`config.mk`:
```
export PLATFORM = asap7
export DESIGN_NAME = apb_initiator25
export DESIGN_NICKNAME = d
export VERILOG_FILES = /design/src/rtl/apb_initiator25.sv
export SDC_FILE = /design/constraint.sdc
export NUM_CORES = 1
export LEC_CHECK = 0
export ABC_AREA = 1
export BUFFER_PORTS_ARGS = -buffer_cell BUFx2_ASAP7_75t_R
export CELL_PAD_IN_SITES_DETAIL_PLACEMENT = 1
export CELL_PAD_IN_SITES_GLOBAL_PLACEMENT = 2
export CORE_AREA = 1 1 14.5 14.7
export CORNER = TC
export CTS_BUF_LIST = BUFx8_ASAP7_75t_R
export CTS_CLUSTER_DIAMETER = 25
export CTS_CLUSTER_SIZE = 10
export DETAILED_ROUTE_END_ITERATION = 10
export DIE_AREA = 0 0 15.5 15.7
export PLACE_DENSITY = 0.95
export SLEW_MARGIN = 20
export SYNTH_ARGS = -nofsm -noshare
export SYNTH_HDL_FRONTEND = slang
export SYNTH_SLANG_ARGS = --single-unit
```
`constraint.sdc`:
```
# times in ps, capacitances in fF
create_clock -name pclk25 -period 580 [get_ports pclk25]
set_clock_uncertainty 20 [all_clocks]
set_input_delay 0 -clock pclk25 [delete_from_list [all_inputs] [get_ports pclk25]]
set_output_delay 0 -clock pclk25 [all_outputs]
set_load 10 [all_outputs]
```
`src/rtl/apb_initiator25.sv`:
```
// Single-command APB initiator: accepts one request, runs SETUP + ACCESS
// on the APB side (no pready), then holds the response until it is taken.
module apb_initiator25 #(
  parameter int unsigned ADDR_W = 8,
  parameter int unsigned DATA_W = 32
) (
  input  logic              pclk25,
  input  logic              p_reset25,
  input  logic              req_valid25,
  output logic              req_ready25,
  input  logic              req_write25,
  input  logic [ADDR_W-1:0] req_addr25,
  input  logic [DATA_W-1:0] req_wdata25,
  output logic              rsp_valid25,
  input  logic              rsp_ready25,
  output logic              rsp_write25,
  output logic [DATA_W-1:0] rsp_rdata25,
  output logic              psel25,
  output logic              penable25,
  output logic              pwrite25,
  output logic [ADDR_W-1:0] paddr25,
  output logic [DATA_W-1:0] pwdata25,
  input  logic [DATA_W-1:0] prdata25,
  output logic [15:0]       xfer_cnt25
);

  localparam int unsigned CNT_W = 16;

  typedef enum logic [1:0] {
    IDLE   = 2'd0,
    SETUP  = 2'd1,
    ACCESS = 2'd2,
    RESP   = 2'd3
  } state_t;

  state_t state;
  state_t state_nxt;

  // State register
  always_ff @(posedge pclk25) begin
    if (p_reset25) begin
      state <= IDLE;
    end else begin
      state <= state_nxt;
    end
  end

  // Next-state decode; requests outside IDLE are simply not looked at
  always_comb begin
    state_nxt = state;
    case (state)
      IDLE:    if (req_valid25) state_nxt = SETUP;
      SETUP:   state_nxt = ACCESS;
      ACCESS:  state_nxt = RESP;
      RESP:    if (rsp_ready25) state_nxt = IDLE;
      default: state_nxt = IDLE;
    endcase
  end

  // Ready is a pure state decode, masked while reset is applied
  assign req_ready25 = (state == IDLE) && !p_reset25;

  // APB strobes and response valid are registered from the next state
  always_ff @(posedge pclk25) begin
    if (p_reset25) begin
      psel25      <= 1'b0;
      penable25   <= 1'b0;
      rsp_valid25 <= 1'b0;
    end else begin
      psel25      <= (state_nxt == SETUP) || (state_nxt == ACCESS);
      penable25   <= (state_nxt == ACCESS);
      rsp_valid25 <= (state_nxt == RESP);
    end
  end

  // Command latch: address/data/direction hold until the next accept
  always_ff @(posedge pclk25) begin
    if (p_reset25) begin
      pwrite25 <= 1'b0;
      paddr25  <= '0;
      pwdata25 <= '0;
    end else if ((state == IDLE) && req_valid25) begin
      pwrite25 <= req_write25;
      paddr25  <= req_addr25;
      pwdata25 <= req_wdata25;
    end
  end

  // Completion of ACCESS: capture response and count the transfer
  always_ff @(posedge pclk25) begin
    if (p_reset25) begin
      rsp_write25 <= 1'b0;
      rsp_rdata25 <= '0;
      xfer_cnt25  <= '0;
    end else if (state == ACCESS) begin
      rsp_write25 <= pwrite25;
      rsp_rdata25 <= pwrite25 ? '0 : prdata25;
      xfer_cnt25  <= xfer_cnt25 + CNT_W'(1);
    end
  end

endmodule
```
==> flow_summary.json, run 1 <==
{
  "status": "finished, final reports clean",
  "syn_nets": 566,
  "dp.cells": 734,
  "cts_sinks": 95,
  "io_buffers": 170,
  "cp.buffers_inverters": 1,
  "fin_area_um2": 85.8,
  "coreArea_um2": 182,
  "groute.usage.overall_pct": 8.97,
  "leakage_nw": 75.7,
  "synth_warnings": 1,
  "cts_resized": 0,
  "drv_cap": 0,
  "tightest_slew_ps": 237,
  "start_util_pct": 32.4,
  "min_period_over_period_pct": 61.0,
  "insertion_delay_ps": 54,
  "cpPeakStageDelay_ps": 77,
  "first_global_vias": 5642,
  "path_delay_family": "simple AND/OR/NAND/NOR gates",
  "final_util_pct": 47.3,
  "min_period_ps": 354,
  "rsz0062_at_grt": "no",
  "dpl.hpwl_mm": 1.09,
  "via_count": 5349,
  "layout-drive-gt1-share_pct": 53.2,
  "pre_cts_slack_ps": 222,
  "arrival_ps": 377,
  "layout.nets": 877,
  "fin_cells": 905,
  "max_freq_mhz": 2830,
  "avgViaCountPerCell": 5.91,
  "cp-end-kind": "register",
  "diodes": 0,
  "hold_viol": 0,
  "first_iter_violations": 106,
  "path_max_fanout": 37,
  "fin_ws_ps": 226,
  "synth_cells": 489,
  "tns_ps": 0,
  "postCtsHoldBufs": 151,
  "synthesis.area_um2": 58.9,
  "firstDrtPassIters": 4,
  "clk_pin_slew_ps": 18,
  "route.detailed.drc": 0,
  "io_pins": 171,
  "postPlaceCellArea_um2": 72.5,
  "clockRootBuffer": "BUFx8",
  "cp.required_ps": 603,
  "ant_nets": 0,
  "place_congestion": 0.544,
  "dieArea_um2": 243,
  "row_count": 50,
  "ys_seq_elements": 95,
  "reg2reg_depth": 7,
  "hp-class": "in -> reg",
  "finalPower_mw": 0.882,
  "hold_depth": 6,
  "layout_commonest_cell": "BUFx2",
  "grt-ovfl-total": 0,
  "wl_per_cell_um": 1.98,
  "crit_type": "reg -> reg",
  "synth.avg_cell_area_um2": 0.120,
  "final_cell_mix": "BUFx2 (325), INVx1 (140), DFFHQNx1 (95)",
  "htree_levels": 3,
  "grt_max_degree": 85,
  "crit_slowest_cell": "DFFHQNx1",
  "cp.depth": 7,
  "clk_path_buf_depth": 2,
  "p_per_area_nw_per_um2": 10300,
  "setup_viol": 0,
  "grt_pass1_wl_mm": 2.78,
  "holdWs_ps": 5.19,
  "cts_made_buffers": 9,
  "die_h_um": 15.7,
  "synth_cell_types": 20,
  "ir_drop_mv": 2.44,
  "cts_tree": "built",
  "area_growth_pct": 45.7,
  "slew_headroom_pct": 25.9,
  "nFillCells": 1339,
  "startpoint_type": "register",
  "die_x_um": 15.5,
  "cp_cell_sequence": "NOR2x2 -> NAND2x2 -> NOR2x2 -> NAND2x2 -> NOR2x1 -> INVx1 -> AND3x2",
  "wirelength_mm": 1.79,
  "maxSlewViolCount": 0,
  "ys_seq_area_share_pct": 47.0,
  "cts_setup_buffers": 0
}
-- worst min-delay path: cells and delay by family --
| family | cells | cell delay (ps) |
|---|---|---|
| buffers and inverters | 4 | 66 |
| AND/OR/NAND/NOR | 1 | 19 |
| AO/OA/AOI/OAI | 1 | 8 |
-- worst paths after layout --
check,from,to,slack [ps]
worst max-delay path,state[1],xfer_cnt25[9],226
worst min-delay path,rsp_ready25,rsp_valid25,5
worst max register to register,state[1],xfer_cnt25[9],226
worst min register to register,xfer_cnt25[12],xfer_cnt25[12],39
-- layout make-up --
cell class              count  area (µm²)  area share (%)
clock buffers               9        1.57            1.83
repair buffers            328        24.0            28.0
well taps                 100        2.92            3.40
clock inverters             7       0.481           0.561
inverters                 141        6.21            7.24
flip-flops and latches     95        27.7            32.3
multi-input cells         225        22.9            26.7
-- cells by family (layout without fill, tap and decap cells) --
family / Yosys count / after routing / synth area share (%)
AO/OA/AOI/OAI: 128 / 128 / 23.6
AND/OR/NAND/NOR: 97 / 97 / 15.3
flip-flops: 95 / 95 / 47.0
buffers and inverters: 169 / 485 / 14.0
-- flip-flops by register name (all words and copies together), names as in the netlist --
register / count
paddr25: 8
rsp_write25: 1
pwdata25: 32
rsp_rdata25: 32
state: 2
xfer_cnt25: 16
pwrite25: 1
penable25: 1
psel25: 1
rsp_valid25: 1
-- synthesized netlist by cell type, drive strengths merged --
| library cell | n | area share (%) |
|---|---|---|
| OAI21 | 6 | 1.2 |
| NOR2 | 17 | 2.7 |
| AOI211 | 1 | 0.30 |
| NAND2 | 60 | 9.1 |
| AO22 | 1 | 0.22 |
| OA211 | 74 | 15 |
| OA21 | 1 | 0.17 |
| AND3 | 13 | 2.0 |
| INV | 141 | 11 |
| AO21 | 37 | 5.5 |
| DFFHQN | 95 | 47 |
| NAND3 | 4 | 1.1 |
| AOI21 | 8 | 1.6 |
| AND2 | 3 | 0.45 |
| BUF | 28 | 3.5 |
-- per-layer routing --
layer | wire [µm] | up-vias | track usage (%)
M7 | 0 | - | 0
M6 | 0 | 0 | 0
M5 | 77 | 0 | 3.11
M4 | 167 | 96 | 4.02
M3 | 917 | 300 | 19.9
M2 | 629 | 2809 | 16.4
M1 | - | 2144 | -
-- power breakdown --
part	total, mW	internal (mW)	switching (mW)
sequential	0.312	0.288	0.0241
combinational	0.444	0.138	0.306
clock	0.126	0.0571	0.0690
total	0.882	0.483	0.399
No activity file was read; power rests on OpenSTA's default activity.
==> inputs of run 2 (changes only) <==
Settings changed: CORE_AREA 1 1 14.5 14.7 to 1 1 15.7 15.9, DIE_AREA 0 0 15.5 15.7 to 0 0 16.7 16.9, PLACE_DENSITY 0.95 to 0.89.
Clock period 580 ps to 310 ps, I/O delays scaled along.
==> flow_summary.json, run 2 (synthesis gave the netlist of run 1 again) <==
{
  "status": "finished, final reports clean",
  "cts_tree": "built",
  "first_global_vias": 5485,
  "path_max_fanout": 84,
  "crit_type": "reg -> reg",
  "max_freq_mhz": 3550,
  "clk_pin_slew_ps": 18,
  "diodes": 0,
  "row_count": 54,
  "p_int_mw": 0.917,
  "wl_per_cell_um": 1.88,
  "insertion_delay_ps": 55,
  "layout_commonest_cell": "BUFx2",
  "p_comb_share_pct": 50.9,
  "startpoint_type": "register",
  "reg.largest.list": "pwdata25 (32), rsp_rdata25 (32), xfer_cnt25 (16)",
  "drv_cap": 0,
  "ant_nets": 0,
  "layout-drive-gt1-share_pct": 53.4,
  "via_count": 5344,
  "final_util_pct": 40.6,
  "maxSlewViolCount": 0,
  "wl_m3_um": 811,
  "min_period_over_period_pct": 91.0,
  "fin_ws_ps": 28.0,
  "io_pins": 171,
  "arrival_ps": 304,
  "dieArea_um2": 282,
  "avgViaCountPerCell": 5.83,
  "cp.required_ps": 332,
  "leakage_nw": 76.9,
  "cts_resized": 0,
  "start_util_pct": 27.6,
  "layout.nets": 882,
  "ir_drop_mv": 5.20,
  "die_h_um": 16.9,
  "first_iter_violations": 65,
  "area_growth_pct": 47.2,
  "firstDrtPassIters": 3,
  "grt_max_degree": 85,
  "p_per_area_nw_per_um2": 19100,
  "tns_ps": 0,
  "place_congestion": 0.529,
  "wl_m4_um": 167,
  "rsz0062_at_grt": "no",
  "swShare_pct": 44.6,
  "fin_area_um2": 86.7,
  "grt_pass1_wl_mm": 2.71,
  "die_x_um": 16.7,
  "finalPower_mw": 1.65,
  "io_buffers": 170,
  "hold_viol": 0,
  "groute.usage.overall_pct": 7.47,
  "htree_levels": 3,
  "min_period_ps": 282,
  "cp-end-kind": "register",
  "seqPwrFrac_pct": 34.6,
  "coreArea_um2": 213,
  "tightest_slew_ps": 159,
  "hp-class": "in -> reg",
  "clockRootBuffer": "BUFx8",
  "p_switching_mw": 0.737,
  "slew_headroom_pct": 50.2,
  "fin_cells": 917,
  "dpl.hpwl_mm": 1.07,
  "final_cell_mix": "BUFx2 (325), INVx1 (140), DFFHQNx1 (95)",
  "wirelength_mm": 1.72,
  "cts_made_buffers": 9,
  "setup_viol": 0,
  "pre_cts_slack_ps": 34.5,
  "cts_sinks": 95,
  "grt-ovfl-total": 0,
  "postPlaceCellArea_um2": 73.3,
  "clockPowerShare_pct": 14.5,
  "clk_path_buf_depth": 2,
  "dp.cells": 747,
  "route.detailed.drc": 0,
  "holdWs_ps": 4.74,
  "nFillCells": 1463,
  "m2Wirelength_um": 652
}
==> run 2: cell count changes in the layout (fill, tap and decap cells not counted) <==
cell / previous run / this run
BUFx6f: 1 / 2
INVx4: 2 / 0
BUFx10: 0 / 1
BUFx8: 9 / 10
BUFx3: 2 / 5
==> run 2: worst paths after layout <==
path | startpoint | to | slack, ps | cells past startpoint
min | rsp_ready25 | state[1] | 5 | 6
max | state[1] | paddr25[5] | 28 | 3
min reg2reg | xfer_cnt25[12] | xfer_cnt25[12] | 41 | 1
max reg2reg | state[1] | paddr25[5] | 28 | 3
==> run 2: per-layer routing <==
metal	up-vias	GRT usage (%)	share of wire [%]
M1	2153	-	-
M2	2794	15.0	38
M3	303	15.2	47
M4	94	3.38	9.7
M5	0	2.96	5.2
M6	0	0	0
M7	-	0	0
==> run 2: power by group through the flow <==
stage	Combinational (mW)	Clock [mW]	Sequential, mW
6_report	0.841	0.240	0.573
2_1_floorplan	0.647	0	0.584
4_1_cts	0.838	0.245	0.574
3_3_place_gp	0.798	0	0.587
5_1_grt	0.874	0.255	0.577
3_5_place_dp	0.801	0	0.588
==> run 2: timing repair <==
action                                 CTS  global route
endpoints found under the hold margin   89             1
setup buffers                            0             0
hold buffers                           153             2
==> run 2: area by class of cell <==
cell class | count | area [µm²] | share of cell area (%)
clock buffers | 10 | 1.75 | 2.02
clock inverters | 5 | 0.306 | 0.353
inverters | 141 | 6.21 | 7.17
multi-input cells | 225 | 22.9 | 26.5
flip-flops and latches | 95 | 27.7 | 32.0
well taps | 108 | 3.15 | 3.63
repair buffers | 333 | 24.6 | 28.4
==> run 2: worst max-delay path, stage by stage, from the launching register on <==
cell and delay [ps]:
DFFHQNx1 78, AND3x1 38, BUFx10 33, OA211x2 52
==> inputs of run 3 (changes only) <==
Settings changed: BUFFER_PORTS_ARGS -buffer_cell BUFx2_ASAP7_75t_R to default, CORE_AREA 1 1 15.7 15.9 to 1 1 14.1 14.3, DIE_AREA 0 0 16.7 16.9 to 0 0 15.1 15.3, DONT_BUFFER_PORTS from default to 1, PLACE_DENSITY 0.89 to 0.9.
==> flow_summary.json, run 3 (synthesis gave the netlist of run 1 again) <==
{
  "status": "finished, final reports clean",
  "row_count": 48,
  "via_count": 5065,
  "cts_resized": 0,
  "leakage_nw": 74.5,
  "maxSlewViolCount": 0,
  "cts_setup_buffers": 0,
  "grt_max_degree": 49,
  "tightest_slew_ps": 136,
  "reg2reg_depth": 6,
  "clk_path_buf_depth": 2,
  "setup_viol": 0,
  "coreArea_um2": 169,
  "cts_sinks": 95,
  "dpl.hpwl_mm": 1.01,
  "die_x_um": 15.1,
  "max_freq_mhz": 3440,
  "final_cell_mix": "BUFx2 (234), INVx1 (141), DFFHQNx1 (95)",
  "crit_slowest_cell": "DFFHQNx1",
  "route.detailed.drc": 0,
  "min_period_over_period_pct": 93.9,
  "path_max_fanout": 48,
  "io_buffers": 0,
  "place_congestion": 0.540,
  "hp-class": "in -> reg",
  "layout-drive-gt1-share_pct": 48.5,
  "rsz0062_at_grt": "no",
  "startpoint_type": "register",
  "insertion_delay_ps": 54,
  "crit_end": "pwdata25[19]",
  "finalPower_mw": 1.67,
  "ir_drop_mv": 4.30,
  "firstDrtPassIters": 3,
  "p_per_area_nw_per_um2": 20600,
  "ant_nets": 0,
  "r2r_slack_ps": 19,
  "arrival_ps": 320,
  "groute.usage.overall_pct": 8.17,
  "area_growth_pct": 37.8,
  "htree_levels": 3,
  "dieArea_um2": 231,
  "drv_cap": 0,
  "cts_tree": "built",
  "fin_area_um2": 81.2,
  "crit_type": "reg -> reg",
  "clockRootBuffer": "BUFx8",
  "avgViaCountPerCell": 6.10,
  "grt-ovfl-total": 0,
  "diodes": 0,
  "first_iter_violations": 49,
  "fin_cells": 830,
  "die_h_um": 15.3,
  "io_pins": 171,
  "cp-end-kind": "register",
  "slew_headroom_pct": 57.6,
  "dp.cells": 581,
  "wl_per_cell_um": 2.10,
  "nFillCells": 1251,
  "crit-reg2reg-launch": "state[1]",
  "clk_pin_slew_ps": 18,
  "start_util_pct": 34.8,
  "cp_cell_sequence": "BUFx3 -> AND3x1 -> BUFx6f -> NAND2x1 -> BUFx2 -> OA211x2",
  "cpPeakStageDelay_ps": 62,
  "cts_made_buffers": 9,
  "holdWs_ps": 5.76,
  "cp.required_ps": 339,
  "postPlaceCellArea_um2": 61.9,
  "wirelength_mm": 1.75,
  "worstReg2RegEnd": "pwdata25[19]",
  "min_period_ps": 291,
  "layout_commonest_cell": "BUFx2",
  "postCtsHoldBufs": 122,
  "hold_viol": 0,
  "hp-start": "rsp_ready25",
  "crit_path_start": "state[1]",
  "layout.nets": 807,
  "tns_ps": 0,
  "first_global_vias": 4581,
  "reg.largest.list": "pwdata25 (32), rsp_rdata25 (32), xfer_cnt25 (16)",
  "grt_pass1_wl_mm": 2.36
}
run 3: cell types whose count changed in the layout (fill, tap and decap cells not counted), sizes merged:
cell	before	now
BUF	343	269
INV	146	145
run 3: report_power, final:
part	internal [mW]	leakage [nW]	switching (mW)	total, mW
sequential	0.538	21.3	0.0327	0.571
clock	0.125	2.91	0.125	0.251
combinational	0.260	50.3	0.588	0.848
run 3: cell type report:
type	instances	area, µm²	area share [%]
Timing Repair Buffer	258	19.3	23.8
Clock buffer	11	1.92	2.37
Clock inverter	4	0.277	0.341
Inverter	141	6.21	7.65
Tap cell	96	2.80	3.45
Multi-Input combinational cell	225	22.9	28.3
Sequential cell	95	27.7	34.1
run 3: critical path: cells and delay by family, from the launching register on:
family                 cells  cell delay, ps
DFF                        1              62
and+or+nand+nor            2              56
AOI/OAI and AO/OA          1              33
buffers and inverters      3              91
run 3: how the worst min path moves through the flow:
stage	end	slack (ps)	cells after the start
3_3_place_gp	xfer_cnt25[14]	-24	1
6_report	state[1]	6	6
2_1_floorplan	xfer_cnt25[14]	-25	1
5_1_grt	pwdata25[10]	4	6
3_5_place_dp	xfer_cnt25[14]	-24	1
4_1_cts	pwdata25[0]	-45	3
run 3: metrics by stage:
step	util, %	setup WS, ps
3_3_place_gp	36.6	37.6
6_report	47.9	18.9
3_5_place_dp	36.6	33.8
5_1_grt	47.9	12.6
4_1_cts	43.1	29.4
2_1_floorplan	-	8.63
run 3: routing by layer:
| metal | global-route usage, % | routed length, µm | vias up |
|---|---|---|---|
| M5 | 3.61 | 101 | 0 |
| M2 | 14.9 | 560 | 2639 |
| M7 | 0 | 0 | - |
| M1 | - | - | 2003 |
| M6 | 0 | 0 | 0 |
| M4 | 4.96 | 205 | 101 |
| M3 | 16.6 | 878 | 322 |
